--- src/rtl/jkr_cport_dpkt_mem_param_pkg.sv ---
// Shared constants, types and state encoding for the control-port data-packet memory.
// Used by the ingress write initiator and its parity generator.
package jkr_cport_dpkt_mem_param_pkg;

    localparam int INGRESS_ADDR_WIDTH = 10;
    localparam int INGRESS_DATA_WIDTH = 512;
    localparam int WORD_WIDTH         = 32;
    localparam int WORDS_PER_LINE     = INGRESS_DATA_WIDTH / WORD_WIDTH;

    typedef logic [INGRESS_ADDR_WIDTH-1:0] ingress_addr_t;
    typedef logic [INGRESS_DATA_WIDTH-1:0] ingress_data_t;
    typedef logic [WORDS_PER_LINE-1:0]     ingress_data_parity_t;

    typedef enum logic [1:0] {
        ST_IDLE,
        ST_FILL,
        ST_SEND
    } dpkt_ingress_wr_state_e;

endpackage

--- src/rtl/jkr_cport_dpkt_parity_gen.sv ---
// Chunk-wise odd-parity generator: parity[c] makes chunk c plus its parity bit odd.
// Purely combinational; callers feed it registered values.
module jkr_cport_dpkt_parity_gen #(
    parameter int CHUNK_W  = 32,
    parameter int N_CHUNKS = 16
) (
    input  logic [CHUNK_W*N_CHUNKS-1:0] i_data,
    output logic [N_CHUNKS-1:0]         o_parity
);

    always_comb begin
        o_parity = '0;
        for (int c = 0; c < N_CHUNKS; c++) begin
            o_parity[c] = ~^i_data[c*CHUNK_W +: CHUNK_W];
        end
    end

endmodule

--- src/rtl/jkr_cport_dpkt_ingress_wr.sv ---
// Ingress write initiator: packs 16 stream words per 512-bit line and writes each line
// with odd data/address parity over a valid/ack handshake. Optional parity error
// injection is enabled by defining JKR_CPORT_DPKT_INGRESS_ERR_INJ_EN.
module jkr_cport_dpkt_ingress_wr #(
    parameter int INGRESS_ADDR_WIDTH = jkr_cport_dpkt_mem_param_pkg::INGRESS_ADDR_WIDTH,
    parameter int INGRESS_DATA_WIDTH = jkr_cport_dpkt_mem_param_pkg::INGRESS_DATA_WIDTH,
    parameter int WORD_WIDTH         = jkr_cport_dpkt_mem_param_pkg::WORD_WIDTH
) (
    input  logic                                     i_core_clk,
    input  logic                                     i_reset,
    input  logic                                     i_start,
    input  logic [INGRESS_ADDR_WIDTH-1:0]            i_base_addr,
    input  logic                                     i_word_valid,
    output logic                                     o_word_ready,
    input  logic [WORD_WIDTH-1:0]                    i_word_data,
    input  logic                                     i_word_last,
    output logic                                     o_wr_valid,
    output logic [INGRESS_ADDR_WIDTH-1:0]            o_core_addr,
    output logic [INGRESS_DATA_WIDTH-1:0]            o_data,
    output logic [INGRESS_DATA_WIDTH/WORD_WIDTH-1:0] o_data_parity,
    output logic                                     o_addr_parity,
`ifdef JKR_CPORT_DPKT_INGRESS_ERR_INJ_EN
    input  logic [INGRESS_DATA_WIDTH/WORD_WIDTH-1:0] i_inj_data_par_err,
    input  logic                                     i_inj_addr_par_err,
`endif
    input  logic                                     i_wr_ack,
    output logic                                     o_busy,
    output logic                                     o_pkt_done
);

    import jkr_cport_dpkt_mem_param_pkg::*;

    localparam int NUM_WORDS = INGRESS_DATA_WIDTH / WORD_WIDTH;
    localparam int IDX_W     = $clog2(NUM_WORDS);

    dpkt_ingress_wr_state_e state_q, state_d;
    logic [INGRESS_ADDR_WIDTH-1:0] addr_q, addr_d;
    logic [INGRESS_DATA_WIDTH-1:0] data_q, data_d;
    logic [IDX_W-1:0]              idx_q, idx_d;
    logic                          last_q, last_d;
    logic                          pkt_done_q, pkt_done_d;
    logic [NUM_WORDS-1:0]          inj_data_q;
    logic                          inj_addr_q;
    logic [NUM_WORDS-1:0]          data_par_raw;
    logic [0:0]                    addr_par_raw;

`ifdef JKR_CPORT_DPKT_INGRESS_ERR_INJ_EN
    logic [NUM_WORDS-1:0] inj_data_d;
    logic                 inj_addr_d;
`else
    assign inj_data_q = '0;
    assign inj_addr_q = 1'b0;
`endif

    // NOTE: every variable gets a default before the case so no path can infer a latch.
    always_comb begin
        state_d    = state_q;
        addr_d     = addr_q;
        data_d     = data_q;
        idx_d      = idx_q;
        last_d     = last_q;
        pkt_done_d = 1'b0;
`ifdef JKR_CPORT_DPKT_INGRESS_ERR_INJ_EN
        inj_data_d = inj_data_q;
        inj_addr_d = inj_addr_q;
`endif
        case (state_q)
            ST_IDLE: begin
                if (i_start) begin
                    addr_d  = i_base_addr;
                    idx_d   = '0;
                    data_d  = '0;
                    last_d  = 1'b0;
                    state_d = ST_FILL;
                end
            end
            ST_FILL: begin
                if (i_word_valid) begin
                    data_d[idx_q*WORD_WIDTH +: WORD_WIDTH] = i_word_data;
                    idx_d = idx_q + 1'b1;
                    if (idx_q == IDX_W'(NUM_WORDS - 1) || i_word_last) begin
                        last_d  = i_word_last;
                        state_d = ST_SEND;
`ifdef JKR_CPORT_DPKT_INGRESS_ERR_INJ_EN
                        inj_data_d = i_inj_data_par_err;
                        inj_addr_d = i_inj_addr_par_err;
`endif
                    end
                end
            end
            ST_SEND: begin
                if (i_wr_ack) begin
`ifdef JKR_CPORT_DPKT_INGRESS_ERR_INJ_EN
                    // Injected errors apply to the line just acknowledged only.
                    inj_data_d = '0;
                    inj_addr_d = 1'b0;
`endif
                    if (last_q) begin
                        pkt_done_d = 1'b1;
                        state_d    = ST_IDLE;
                    end else begin
                        addr_d  = addr_q + 1'b1;
                        idx_d   = '0;
                        data_d  = '0;
                        state_d = ST_FILL;
                    end
                end
            end
            default: state_d = ST_IDLE;
        endcase
    end

    // NOTE: the line buffer is reset because it drives o_data directly and must read zero.
    always_ff @(posedge i_core_clk or posedge i_reset) begin
        if (i_reset) begin
            state_q    <= ST_IDLE;
            addr_q     <= '0;
            data_q     <= '0;
            idx_q      <= '0;
            last_q     <= 1'b0;
            pkt_done_q <= 1'b0;
        end else begin
            state_q    <= state_d;
            addr_q     <= addr_d;
            data_q     <= data_d;
            idx_q      <= idx_d;
            last_q     <= last_d;
            pkt_done_q <= pkt_done_d;
        end
    end

`ifdef JKR_CPORT_DPKT_INGRESS_ERR_INJ_EN
    always_ff @(posedge i_core_clk or posedge i_reset) begin
        if (i_reset) begin
            inj_data_q <= '0;
            inj_addr_q <= 1'b0;
        end else begin
            inj_data_q <= inj_data_d;
            inj_addr_q <= inj_addr_d;
        end
    end
`endif

    jkr_cport_dpkt_parity_gen #(
        .CHUNK_W  (WORD_WIDTH),
        .N_CHUNKS (NUM_WORDS)
    ) u_data_par (
        .i_data   (data_q),
        .o_parity (data_par_raw)
    );

    jkr_cport_dpkt_parity_gen #(
        .CHUNK_W  (INGRESS_ADDR_WIDTH),
        .N_CHUNKS (1)
    ) u_addr_par (
        .i_data   (addr_q),
        .o_parity (addr_par_raw)
    );

    // Outputs decode flops only; no input reaches an output combinationally.
    assign o_word_ready  = (state_q == ST_FILL);
    assign o_wr_valid    = (state_q == ST_SEND);
    assign o_busy        = (state_q != ST_IDLE);
    assign o_core_addr   = addr_q;
    assign o_data        = data_q;
    assign o_data_parity = data_par_raw ^ inj_data_q;
    assign o_addr_parity = addr_par_raw[0] ^ inj_addr_q;
    assign o_pkt_done    = pkt_done_q;

endmodule
--- config.mk ---
export PLATFORM = asap7
export DESIGN_NAME = jkr_cport_dpkt_ingress_wr
export DESIGN_NICKNAME = d
export VERILOG_FILES = /design/src/rtl/jkr_cport_dpkt_mem_param_pkg.sv /design/src/rtl/jkr_cport_dpkt_parity_gen.sv /design/src/rtl/jkr_cport_dpkt_ingress_wr.sv
export SDC_FILE = /design/constraint.sdc
export NUM_CORES = 1
export LEC_CHECK = 0
export ABC_AREA = 1
export BUFFER_PORTS_ARGS = -buffer_cell BUFx2_ASAP7_75t_R
export CORE_ASPECT_RATIO = 1.1
export CORE_UTILIZATION = 50
export CORNER = TC
export CTS_CLUSTER_SIZE = 14
export DETAILED_ROUTE_END_ITERATION = 10
export PLACE_DENSITY = 0.81
export SYNTH_ARGS = -nofsm -noshare
export SYNTH_HDL_FRONTEND = slang
export SYNTH_SLANG_ARGS = --single-unit
--- constraint.sdc ---
# times in ps, capacitances in fF
create_clock -name i_core_clk -period 1824 [get_ports i_core_clk]
set_input_delay 91.2 -clock i_core_clk [delete_from_list [all_inputs] [get_ports i_core_clk]]
set_output_delay 91.2 -clock i_core_clk [all_outputs]
set_load 3 [all_outputs]
# Word-level counts from Yosys, hierarchy flattened

Index checks and enable logic that the tools add are counted.

Register bits after elaboration: 530
Latch bits: 0
Bits in writable memories: 0
ROM bits: 0
Bits of input ports: 48
Output and inout bits: 543
Logic and storage cells: 74
Memories: 0

$add $sub $neg: 3
Multipliers: 0
Div/mod/pow operators: 0
Order comparisons: 0
Eq/ne operators: 8
Shift-type cells: 2
Mux-type cells: 28
Bitwise gates (word level): 0
Reductions and logical operators: 27

Operators by type and width:

| operator                                                                   | number |
|---|---|
| 512-bit two-way mux                                                        | 4 |
| 512-bit one-hot mux with 3 select lines                                    | 1 |
| 512-bit bitwise mux                                                        | 1 |
| 32-bit XNOR reduction                                                      | 16 |
| 32-bit by 34-bit variable shift with 512-bit output (first input constant) | 1 |
| 32-bit by 34-bit variable part select with 512-bit output                  | 1 |
| 9-bit negation with 34-bit output                                          | 1 |
| 10-bit two-way mux                                                         | 3 |
| 10-bit one-hot mux with 2 select lines                                     | 1 |
| 4-bit two-way mux                                                          | 4 |
| 4-bit one-hot mux with 3 select lines                                      | 1 |
| 4-bit AND reduction                                                        | 3 |
| 10-bit by 1-bit adder with 10-bit output (second input constant)           | 1 |
| 10-bit XNOR reduction                                                      | 1 |
| 2-bit two-way mux                                                          | 4 |
| 1-bit two-way mux                                                          | 7 |
| 2-bit != test (second input constant)                                      | 3 |
| 2-bit one-hot mux with 3 select lines                                      | 1 |
| 2-bit nonzero test                                                         | 3 |
| 5-bit AND reduction                                                        | 1 |
| 4-bit by 1-bit adder with 4-bit output (second input constant)             | 1 |
| 4-bit equality test (second input constant)                                | 1 |
| 2-bit by 1-bit != test with 1-bit output (second input constant)           | 2 |
| 3-bit nonzero test                                                         | 1 |
| 5 further kinds                                                            | 5 |

# Longest topological paths before layout

Gate-level depths: netlist (run 1).

Depth in word-level cells: 5
Gate-level depth with buffers: 10
Mapped depth without buffers: 7

# Cells and area by module

Synthesis (run 1) repeated with hierarchy kept, for this count alone.

Cell total of the unflattened synthesis: 3394
Area, all modules: 492.512 µm²

Modules (own cells, without submodules):

| module                                 | instances | cells each | area an instance (µm²) | sequential area each (µm²) |
|---|---|---|---|---|
| jkr_cport_dpkt_ingress_wr              | 1         | 2874       | 404.857                | 200.912 |
| jkr_cport_dpkt_parity_gen (u_data_par) | 1         | 496        | 84.710                 | 0.000 |
| jkr_cport_dpkt_parity_gen (u_addr_par) | 1         | 24         | 2.945                  | 0.000 |

# Worst setup path after synthesis (run 1)

Ideal clock, no wire load.

Path type: flip-flop to flip-flop
From: register state_q[1]
To: register data_q[448], in the netlist o_data[448]
Setup time: 26.7 ps
Data arrival time: 297.8 ps
Required time: 1797.3 ps
Slack: 1499.5 ps
Cell stages (with the launch flop): 10
Buffers on the path: 3
Clock period less this slack: 324.5 ps
Cells stage by stage: DFFASRHQNx1 -> NAND2x2 -> NOR2x2 -> AO21x1 -> AOI21x1 -> BUFx6f -> OAI21x1 -> BUFx4f -> BUFx3 -> OAI21x1

Longest elaborated chain between the ends: 3
Elaborated cells on any way between the ends: 10
Classes of those cells: eq/ne: 6; mux: 1; reduce/logical: 3

Ends and longest elaborated chain:

| what                                                  | RTL line                         | text |
|---|---|---|
| start: declaration                                    | jkr_cport_dpkt_ingress_wr.sv:36  | `dpkt_ingress_wr_state_e state_q, state_d;` |
| start signal: assignment                              | jkr_cport_dpkt_ingress_wr.sv:123 | `state_q <= state_d;` |
| 2-bit equality test, or another cell as far along     | jkr_cport_dpkt_ingress_wr.sv:67  | `case (state_q)` |
| 2-bit != test (no line), or another cell as far along | n/a                              |  |
| 5-bit AND reduction (no line)                         | n/a                              |  |
| end signal: assignment                                | jkr_cport_dpkt_ingress_wr.sv:125 | `data_q <= data_d;` |
| end: declaration                                      | jkr_cport_dpkt_ingress_wr.sv:38  | `logic [INGRESS_DATA_WIDTH-1:0] data_q, data_d;` |

Several ways; a longest one is shown, not always the timed one.
A chain may end at the register's enable or synchronous reset.

# Worst setup path after layout (run 1)

From: register state_q[1]
To: register data_q[453], in the netlist o_data[453]

Same word-level chain as after synthesis.

==> impl.org, run 1 <==
** Clock tree
- For the worst-skew pair, the clock arrives at the later sink with an insertion delay of 96 ps.
- Number of setup buffers added after CTS :: 0
- TritonCTS built the clock tree.
- Post-cts sizing count :: 0
- Sinks on the clock net :: 530
- The clock passes through at most 3 buffers.
- Clock slew seen by the registers of the worst setup and hold paths :: 13 ps
- Clock Tree Root :: BUFx8_ASAP7_75t_R
- For this design, the CTS-stage hold fixing added 0 buffers.
- CTS built an H-tree with a depth of 2.
- TritonCTS buffer count :: 43

** Min path
- In this run the worst hold path is classified as input port to flop.

** Placed design
- Pre-CTS setup slack :: 1272 ps
- Once placement finished, the instance area stood at 489 um2.
- Detailed-placement wirelength estimate :: 8.22 mm
- The congestion estimate from routability-driven global placement came to 0.593.
- Port buffering added 590 buffers.

** STA
- Unrepaired setup endpoints after global routing :: no
- Measured against its own limit, the worst slew margin works out to 10.4%.
- At the pin with the least slew margin, the transition time is 287 ps.
- The max-slew violation count was 0.
- Setup slack on the critical path of the routed design comes to 1249 ps.
- Upper clock frequency limit :: 1740 MHz
- After layout, the minimum clock period comes to 575 ps.
- Setup violations remaining at the end of the flow were counted as 0.
- The count of final hold-check violations came to 0.
- In the final timing run, aggregate negative setup slack is 0 ps.
- The clock arrives with 9.06 ps of skew.
- After layout, the worst path uses 31.5% of the clock period.

** Pwr
- Sequential cell fraction of total power :: 23.0%
- Proportion of power drawn by combinational gates :: 54.8%
- Net switching power :: 598 uW
- The worst-case IR drop observed on VDD is 2.00 mV.
- In this run the static leakage power is 397 nW.
- In this run the power density over the cells is 2530 mW/mm2.
- Sw Ratio :: 46.9%
- The clock network accounts for 22.3% of the total power.
- The internal portion of the total power is 678 uW.

** Finish
- Share of layout cells above drive strength 1 :: 33.1%
- Relative to the synthesized area, the layout overhead comes to 17.9%.
- Final #Nets :: 3,719
- With fillers left out, the area of the finished cells amounts to 504 um2.
- Fillers :: 3,988
- ANT cells :: 0

** Worst setup path
- Type of destination of the critical path :: flop
- The number of buffers and inverters on the critical path is 2.
- Most prevalent standard cell on the critical path :: OAI21x1_ASAP7_75t_R
- Cell-by-cell listing of the critical path :: INVx2 -> NOR2x2 -> AO21x1 -> AOI21x1 -> OAI21x1 -> BUFx3 -> NAND2x1 -> OAI21x1
- Class of the most critical setup path :: flop to flop
- Worst endpoint data arrival time :: 657 ps
- Slowest cell on crit path :: OAI21x1_ASAP7_75t_R
- Kind of cell with the highest combined delay on the critical path :: compound AO/OA/AOI/OAI gates
- Required time of the worst setup path :: 1906 ps
- Maximum single-stage delay on the critical path :: 101 ps
- Sort of element at the start of the critical path :: flop
- Maximum net fanout on the critical path :: 52

** Yosys
- Sequential element share of the synthesized area :: 47.0%
- Counting distinct cell types in the post-synthesis netlist gives 27.
- Most area-consuming cells after synthesis :: DFFASRHQNx1_ASAP7_75t_R (47%), XOR2x2_ASAP7_75t_R (18%), OAI22x1_ASAP7_75t_R (14%), INVx1_ASAP7_75t_R (6.0%), NAND2x1_ASAP7_75t_R (4.0%)
- Synthesized cell area :: 427 um2
- For this run, the number of Yosys warnings is 1.
- Among all flip-flop cells after synthesis, the most frequent one is DFFASRHQNx1_ASAP7_75t_R.
- Number of register bits inferred by synthesis :: 530
- Summed over its instances, the top area cell type makes up 47.0% of the synthesized netlist area.
- Post-synth top area cell :: DFFASRHQNx1_ASAP7_75t_R
- Synthesized instance count :: 2,648
- Cell types with the highest counts after synthesis :: INVx1_ASAP7_75t_R (583), DFFASRHQNx1_ASAP7_75t_R (530), XOR2x2_ASAP7_75t_R (490)
- Share of flip-flops with an asynchronous set or reset after synthesis :: 100%
- A synthesized cell averages 0.161 um2.
- Cell with the most instances after synthesis :: INVx1_ASAP7_75t_R

** Global routing
- First-pass GRT wire length :: 15.7 mm
- For this run the aggregate overflow at the end of global routing stands at 0.
- Via count of the first global-routing pass :: 25,674
- Entering global routing, the biggest net connects 153 pins.
- In the global route stage, overall resource usage came out at 12.8%.

** Drt
- DRT Pass-1 Iters :: 4
- In this run the remaining antenna-violating nets after routing total 0.
- For this block, the routed nets add up to 10.7 mm of wire.
- DRC marker count from the first detailed-route iteration :: 566
- Routed length per placed instance :: 2.70 um
- Post-DR vias/cell :: 7.26
- Residual DRC count :: 0
- Total number of vias :: 28,705

** Floorplanning
- Core box area :: 848 um2
- Die Height :: 32.7 um
- For this design the top-level I/O count stands at 591.
- The floorplan has 113 rows.
- The die is 29.9 um wide.
- Starting density of the core :: 50.4%
- Area enclosed by the die boundary :: 976 um2

** Job
- Max Cap Violations :: 0

** Run status
- The run finished with clean final reports.
## through the flow
step / util, % / hold WS (ps) / total power, mW / cells
2_1_floorplan: - / 59.5 / 0.903 / 3177
3_3_place_gp: 57.7 / 61.5 / 0.996 / 3908
3_5_place_dp: 57.7 / 62.1 / 1.00 / 3908
4_1_cts: 59.4 / 7.36 / 1.28 / 3955
5_1_grt: 59.4 / 7.88 / 1.32 / 3956
6_report: 59.4 / 15.1 / 1.28 / 3956
## cell type report
| class | count | area [um2] | area share, % |
|---|---|---|---|
| clock inverters | 2 | 0.525 | 0.104 |
| flip-flops and latches | 530 | 201 | 39.9 |
| clock buffers | 45 | 13.6 | 2.69 |
| inverters | 585 | 25.8 | 5.13 |
| well taps | 283 | 8.25 | 1.64 |
| multi-input cells | 1359 | 185 | 36.8 |
| repair buffers | 622 | 46.4 | 9.20 |
| tie cells | 530 | 23.2 | 4.60 |
## cells in the final DEF, fill, tap and decap left out, drive strengths merged
cell type and n:
BUF 667, OR3 4, AND3 18, AOI21 13, AND2 6, AO21 15
OAI22 418, OAI21 105, NAND3 3, TIEHI 530, INV 586, NAND2 198
OA21 17, AO22 2, DFFASRHQN 530, CKINVDC 1, XNOR2 17, OR5 32
OR4 2, NOR2 19, XOR2 490
## layer usage
metal / wire length [um] / part of all wire (%) / global-route usage (%)
M3: 5250 / 49 / 26.1
M5: 291 / 2.7 / 2.24
M6: 4 / 0.037 / 0
M4: 1720 / 16 / 5.43
M7: 0 / 0 / 0
M2: 3410 / 32 / 29.1
## power by group through the flow
stage / combinational (mW) / sequential (mW) / clock (mW)
5_1_grt: 0.726 / 0.296 / 0.295
2_1_floorplan: 0.611 / 0.293 / 0
6_report: 0.699 / 0.293 / 0.284
3_5_place_dp: 0.703 / 0.298 / 0
3_3_place_gp: 0.699 / 0.297 / 0
4_1_cts: 0.704 / 0.293 / 0.285
## cell families after synthesis
kind of cell    count (synthesis)  synth area share [%]
buf+inv                       758                  9.62
compound gates                570                  18.3
flops                         530                  47.0
simple gates                  282                  6.09
xor+xnor                      507                  19.0
other cells                     1                0.0102
## state kept, by name, summed over array words and instances, names as in the netlist
name	flops
o_pkt_done	1
o_data	512
state_q	2
idx_q	4
last_q	1
o_core_addr	10
## final timing paths
kind                            startpoint     endpoint  slack, ps  depth (start not counted)
worst max-delay path            state_q[1]  o_data[453]       1249                          8
worst min-delay path              i_wr_ack   o_pkt_done         15                          2
worst max register to register  state_q[1]  o_data[453]       1249                          8
min in group asynchronous          i_reset   o_data[37]         18                          2
worst min register to register  o_data[66]   o_data[66]         61                          1
max in group asynchronous          i_reset  o_data[220]       1459                          5
Note: power is estimated with default switching activity, not from simulation.
==> run 2: changes to the inputs <==
Settings changed: PLACE_DENSITY 0.81 to 0.84.
Clock period 1824 ps to 500 ps, I/O delays scaled along.
==> run 2 against run 1 <==
Net effect: cell area increased by 3.0%; clock power rose to 3.7 times the previous value; count of clock-buffer cells in the layout unchanged; combinational power grew to 3.8 times the previous value; non-clock buffer count up 188; final cell count grew 4.8%; largest cell class unchanged; sequential cell count is the same; critical path depth is 1 higher; sequential power increased to 3.7 times the previous value.
==> impl.org, run 2 (same netlist as run 1, synthesis figures left out) <==
** Run status
- The run finished with clean final reports.

** Drt
- Residual DRC count :: 0 (unchanged)
- Residual antenna-violating net count after detailed routing :: 0 (unchanged)
- The mean routed wirelength per cell is 2.77 um (+2.7%).
- The number of search-and-repair iterations in the first detailed-routing pass was 6 (+2).
- The total number of vias is 30,105 (+4.9%).
- The starting DRC count in detailed routing came to 583 (+3.0%).
- Detailed Route WL :: 11.5 mm (+7.6%)
- Post-DR vias/cell :: 7.26 (+0.12%)

** Finish
- Most common library cell in the layout ignoring fill and taps :: BUFx2_ASAP7_75t_R
- Finished Core Util :: 61.2% (+1.8 points)
- The number of nets in the finished design was 3,907 (+5.1%).
- The antenna diode count is 0 (unchanged).
- Final non-filler cell area :: 519 um2 (+3.0%)
- Leaving out fill and tap cells, the most frequent cells in the layout are BUFx2_ASAP7_75t_R (761), INVx1_ASAP7_75t_R (571), DFFASRHQNx1_ASAP7_75t_R (530), TIEHIx1_ASAP7_75t_R (530), XOR2x2_ASAP7_75t_R (490).
- The flip-flop count of the largest register, all copies and words added came to 512 (unchanged).
- Syn-to-layout area delta :: 21.4%
- The share of post-route cells with drive strength above 1 is 36.4% (+3.3 points).
- The number of non-filler instances in the completed layout is 4,144 (+4.8%).

** Floorplanning
- The number of rows in the core area was 113 (unchanged).
- Area enclosed by the die boundary :: 976 um2 (unchanged)
- Starting density of the core :: 50.4% (unchanged)
- Number of primary I/O pins :: 591 (unchanged)
- The width of the die came to 29.9 um (unchanged).
- Die Height :: 32.7 um (unchanged)
- Core box area :: 848 um2 (unchanged)

** STA
- Setup violations, final :: 0 (unchanged)
- Setup slack of the critical path after layout :: 46.2 ps (-1203 ps)
- The post-route minimum period was 454 ps (-121 ps).
- Setup Total Neg Slack :: 0 ps (unchanged)
- Worst hold-check slack :: 7.40 ps (-7.69 ps)
- The count of final hold-check violations is 0 (unchanged).
- The share of the clock period used by the worst path is 90.8% (+59 points).
- Tightest slew margin relative to the limit :: 14.2% (+3.7 points)
- The pin slew with the least headroom to its limit was 275 ps (-11.9 ps).
- The setup clock skew after layout is 10.6 ps (+1.50 ps).
- The maximum achievable frequency came to 2200 MHz (+27%).
- Setup repair after global routing left no endpoint under its margin.
- Number of max-slew violations in the final report :: 0 (unchanged)

** Pwr
- The part of the total power dissipated in sequential elements is 22.5% (-0.5 points).
- Net switching power :: 2.23 mW (+270%)
- P_leak :: 415 nW (+4.4%)
- IR Drop Worst-Case VDD :: 7.08 mV (+250%)
- Clock network fraction of design power :: 21.6% (-0.7 points)
- The power per cell area is 9250 mW/mm2 (+270%).
- Sw Ratio :: 46.4% (-0.40 points)
- Overall Power :: 4.80 mW (+280%)
- The proportion of power drawn by combinational gates is 55.9% (+1.1 points).
- The design internal power is 2.57 mW (+280%).

** Worst setup path
- Critical path origin :: state_q[1]
- Number of cells traversed by the worst register-to-register path :: 9 (+1)
- The reg2reg setup slack came to 46 ps (-1203 ps).
- In this run the critical register-to-register path is launched from state_q[1].
- Following the worst setup path forward leads to its endpoint at o_data[417].
- Endpoint of the worst-slack reg-to-reg timing path :: o_data[417]
- Worst endpoint data arrival time :: 538 ps (-119 ps)
- Maximum net fanout on the critical path :: 32 (-38%)
- The worst path required time was 584 ps (-1322 ps).
- The worst setup path is captured at a flop.
- STA classifies the critical path startpoint as a flop.
- The worst setup path is of the flop to flop kind.

** Placed design
- The placed instance count is 3,925 (+0.44%).
- The worst setup timing slack at the placement stage came to 80.6 ps (-1192 ps).
- The final weighted congestion of routability-driven global placement was 0.596 (+0.35%).
- The half-perimeter wire length after placement came to 8.65 mm (+5.2%).
- The number of port buffers is 590 (unchanged).
- The area after detailed placement came to 492 um2 (+0.58%).

** Global routing
- Gr ovfl total :: 0 (unchanged)
- The number of global-route vias before repair is 27,253 (+6.2%).
- Maximum number of pins on one net before global-route repair :: 117 (-24%)
- GRT Util Overall :: 13.7% (+0.95 points)
- First-pass GRT wire length :: 16.7 mm (+6.5%)

** Clock tree
- Clock Tree Root :: BUFx8_ASAP7_75t_R
- The maximum root-to-sink buffer count came to 3 (unchanged).
- Count of hold-fix buffers inserted at cts :: 172 (+172)
- The TritonCTS buffer count is 43 (unchanged).
- The number of H-tree levels is 2 (unchanged).
- TritonCTS built the clock tree.
- The clock sink count is 530 (unchanged).
- The register clock-pin slew on the reported worst setup and hold paths is 14 ps (about the same).
- The buffer count from post-CTS setup fixing was 0 (unchanged).
- The clock latency on the worst-skew pair is 98 ps (+2 ps).

** Job
- Max Cap Violations :: 0 (unchanged)

** Min path
- In this run the worst hold path is classified as input port to flop.
[run 2: cell count changes in the layout (fill, tap and decap cells not counted)]
cell and delta:
BUFx2_ASAP7_75t_R +171, BUFx24_ASAP7_75t_R -1, INVx13_ASAP7_75t_R +1, BUFx10_ASAP7_75t_R +2, BUFx6f_ASAP7_75t_R +17, BUFx3_ASAP7_75t_R -2
BUFx8_ASAP7_75t_R +1, INVx4_ASAP7_75t_R -1
[run 2: final cells by class]
class                           instances  area (um2)
Fill cell                            3749         329
Sequential cell                       530         201
Multi-Input combinational cell       1359         185
Timing Repair Buffer                  810        61.3
Inverter                              585        26.0
Tie cell                              530        23.2
Clock buffer                           45        13.6
Tap cell                              283        8.25
Clock inverter                          2       0.525
[run 2: power by group through the flow]
stage	Clock, mW	Sequential [mW]	Combinational [mW]
global placement	0	1.09	2.62
floorplan	0	1.06	2.23
finish	1.04	1.08	2.68
detailed placement	0	1.10	2.64
CTS	1.03	1.08	2.69
global route	1.07	1.09	2.77
[run 2: worst min path at each step]
| stage | start | to | slack (ps) | depth (start not counted) |
|---|---|---|---|---|
| global placement | i_wr_ack | o_pkt_done | 48 | 2 |
| detailed placement | i_wr_ack | o_pkt_done | 48 | 2 |
| floorplan | i_wr_ack | o_pkt_done | 28 | 1 |
| finish | i_base_addr[5] | o_core_addr[5] | 7 | 6 |
| global route | i_base_addr[5] | o_core_addr[5] | 6 | 6 |
| CTS | i_base_addr[5] | o_core_addr[5] | 3 | 6 |
[run 2: critical path: stages, from the launching register on]
cell and delay [ps]:
DFFASRHQNx1_ASAP7_75t_R 86, INVx2_ASAP7_75t_R 25, NOR2x2_ASAP7_75t_R 23, AO21x1_ASAP7_75t_R 35
AOI21x1_ASAP7_75t_R 62, BUFx3_ASAP7_75t_R 48, OAI21x1_ASAP7_75t_R 15, BUFx3_ASAP7_75t_R 51
NAND2x1_ASAP7_75t_R 40, OAI21x1_ASAP7_75t_R 17
[run 2: metal layers]
layer	wire [um]	vias up	track usage, %	share of wire, %
M7	0	-	0	0
M6	5	0	0	0.044
M5	284	8	2.16	2.5
M4	2060	360	6.94	18
M3	5680	2856	28.5	49
M2	3450	16689	29.9	30
M1	-	10192	-	-
==> run 3: changes to the inputs <==
Settings changed: CELL_PAD_IN_SITES_DETAIL_PLACEMENT set to 0, CELL_PAD_IN_SITES_GLOBAL_PLACEMENT set to 1, CORE_UTILIZATION 50 to 42, PLACE_DENSITY 0.84 to 0.86.
==> run 3 against run 2 <==
Net effect: die area rose by 18%; sequential share of layout area fell by 0.26 points; critical path depth did not move; largest cell class unchanged.
==> impl.org, run 3 (same netlist as run 1, synthesis figures left out) <==
** Clock tree
- H-tree levels :: 2 (unchanged)
- Count of hold-fix buffers inserted at cts :: 180 (+4.7%)
- TritonCTS buffer count :: 43 (unchanged)
- Clock slew seen by the registers of the worst setup and hold paths :: 13 ps (about the same)
- The clock sink count came to 530 (unchanged).
- Clock Tree Root :: BUFx8_ASAP7_75t_R
- Clock latency on the worst-skew pair :: 101 ps (+3 ps)
- The maximum root-to-sink buffer count came to 3 (unchanged).
- The buffer count from post-CTS setup fixing was 0 (unchanged).
- TritonCTS clock tree :: done
- Post-cts sizing count :: 0

** Drt
- The final routed DRC violation total was 0 (unchanged).
- Residual antenna-violating net count after detailed routing :: 0 (unchanged)
- M4 Wirelength :: 2.01 mm (-2.5%)
- Routed length per placed instance :: 2.82 um (+1.9%)
- The sum of routed wire length over all layers is 11.9 mm (+3.2%).
- DRC marker count from the first detailed-route iteration :: 594 (+1.9%)
- The average via count per standard cell came to 7.11 (-2.1%).
- The total length of routed M3 wires is 5.62 mm (-1.1%).
- Total number of vias :: 29,862 (-0.81%)
- The number of search-and-repair iterations in the first detailed-routing pass came to 4 (-2).
- M2 wire length :: 3.95 mm (+14%)

** STA
- The post-route minimum period came to 422 ps (-32.0 ps).
- Setup slack of the critical path after layout :: 78.1 ps (+32.0 ps)
- Setup violations, final :: 0 (unchanged)
- The worst slew margin relative to its limit was 20.0% (+5.8 points).
- Measured slew at the worst slew-check pin :: 256 ps (-18.6 ps)
- Setup repair after global routing left no endpoint under its margin.
- Setup Total Neg Slack :: 0 ps (unchanged)
- Number of max-slew violations in the final report :: 0 (unchanged)
- Hold Fails Final Rpt :: 0 (unchanged)
- Upper clock frequency limit :: 2370 MHz (+7.6%)
- The share of the clock period used by the worst path was 84.4% (-6.4 points).
- Worst Skew :: 11.4 ps (+0.831 ps)

** Worst setup path
- The critical path in this run is classified as flop to flop.
- In this run the critical register-to-register path is captured at o_data[483].
- The reg2reg setup slack was 78 ps (+32 ps).
- Number of cells traversed by the worst register-to-register path :: 9 (unchanged)
- Worst endpoint data arrival time :: 510 ps (-28 ps)
- Required time of the worst setup path :: 588 ps (+4 ps)
- Reg-to-reg startpoint :: state_q[1]
- The critical path starts at state_q[1].
- CP Capture Point :: o_data[483]
- Type of destination of the critical path :: flop
- Sort of element at the start of the critical path :: flop
- Maximum net fanout on the critical path :: 33 (+3.1%)

** Min path
- Class of the tightest hold or removal check :: input port to flop

** Job
- Max Cap Violations :: 0 (unchanged)

** Placed design
- Placed Cells incl. Taps :: 3,969 (+1.1%)
- The worst setup timing slack at the placement stage came to 102 ps (+21.4 ps).
- Port Buf Inserts :: 590 (unchanged)
- The final weighted congestion of routability-driven global placement came to 0.583 (-2.0%).
- The half-perimeter wire length after placement is 9.12 mm (+5.4%).

** Global routing
- Gr ovfl total :: 0 (unchanged)
- GRT Util Overall :: 12.1% (-1.7 points)
- Maximum number of pins on one net before global-route repair :: 144 (+23%)
- The number of global-route vias before repair was 26,748 (-1.9%).
- First-pass GRT wire length :: 17.0 mm (+1.7%)

** Floorplanning
- The core area was 0.00101 mm2 (+19%).
- The number of rows in the core area is 123 (+8.8%).
- The count of boundary I/O pins was 591 (unchanged).
- The die height is 35.5 um (+8.6%).
- Die X-Extent :: 32.4 um (+8.5%)
- Starting density of the core :: 42.4% (-8.0 points)
- Area enclosed by the die boundary :: 0.00115 mm2 (+18%)

** Finish
- The library cell used most frequently in the layout, excluding fill and tap cells, is BUFx2_ASAP7_75t_R.
- Area of the multi-input gates :: 185 um2 (unchanged)
- The antenna diode count is 0 (unchanged).
- Area taken by flip-flops and latches :: 201 um2 (unchanged)
- Syn-to-layout area delta :: 22.3%
- The flip-flop count of the largest register, all copies and words added is 512 (unchanged).
- Final #Nets :: 3,936 (+0.74%)
- Leaving out fill and tap cells, the most frequent cells in the layout are BUFx2_ASAP7_75t_R (771), INVx1_ASAP7_75t_R (571), DFFASRHQNx1_ASAP7_75t_R (530), TIEHIx1_ASAP7_75t_R (530), XOR2x2_ASAP7_75t_R (490).
- Fillers :: 4,939 (+32%)
- The number of non-filler instances in the completed layout came to 4,198 (+1.3%).
- Share of layout cells above drive strength 1 :: 36.8% (+0.47 points)

** Run status
- Run status :: completed

** Pwr
- The total leakage power is 420 nW (+1.2%).
- The highest ir drop seen on vdd was 6.36 mV (-10%).
- Pwr per Cell Area :: 9280 mW/mm2 (+0.30%)
[run 3: critical path, cell delays in order, from the launching register on]
cell and delay, ps:
DFFASRHQNx1_ASAP7_75t_R 84, INVx2_ASAP7_75t_R 25, NOR2x2_ASAP7_75t_R 22, INVx1_ASAP7_75t_R 76
BUFx3_ASAP7_75t_R 62, OAI21x1_ASAP7_75t_R 28, BUFx6f_ASAP7_75t_R 33, NAND2x1_ASAP7_75t_R 25
OAI21x1_ASAP7_75t_R 13, BUFx2_ASAP7_75t_R 23
[run 3: through the flow]
stage	total power, mW	area (um2)	util [%]	hold WS, ps
final	4.85	523	51.9	9.89
after global routing	4.99	523	51.9	4.31
after CTS	4.87	522	51.8	1.27
after detailed placement	3.80	495	49.1	48.9
after global placement	3.79	495	49.1	49.0
after floorplan	3.29	451	-	28.0
[run 3: cell type report]
class                      count  share of cell area (%)
clock buffer                  45                    2.59
clock inverter                 2                   0.100
inverter                     585                    4.97
multi-input combinational   1359                    35.5
sequential                   530                    38.4
tap                          308                    1.72
tie                          530                    4.44
timing repair buffer         839                    12.3
[run 3: worst min-delay path by stage]
stage	from	slack (ps)	end	cells after the start
finish	i_base_addr[5]	10	o_core_addr[5]	6
global route	i_base_addr[0]	4	o_core_addr[0]	7
CTS	i_word_data[5]	1	o_data[421]	6
detailed placement	i_wr_ack	49	o_pkt_done	2
global placement	i_wr_ack	49	o_pkt_done	2
floorplan	i_wr_ack	28	o_pkt_done	1
[run 3: power breakdown]
| part | internal (mW) | switching [mW] |
|---|---|---|
| Clock | 0.577 | 0.461 |
| Sequential | 0.920 | 0.164 |
| Combinational | 1.10 | 1.63 |
[run 3: metal layers]
metal  GRT usage, %  vias to the layer above  share of wire [%]
M6                0                        2              0.067
M5             1.82                        8                2.3
M3             23.8                     2470                 47
M4             6.52                      315                 17
M2             27.4                    16817                 33
M7                0                        -              0.017
M1                -                    10250                  -
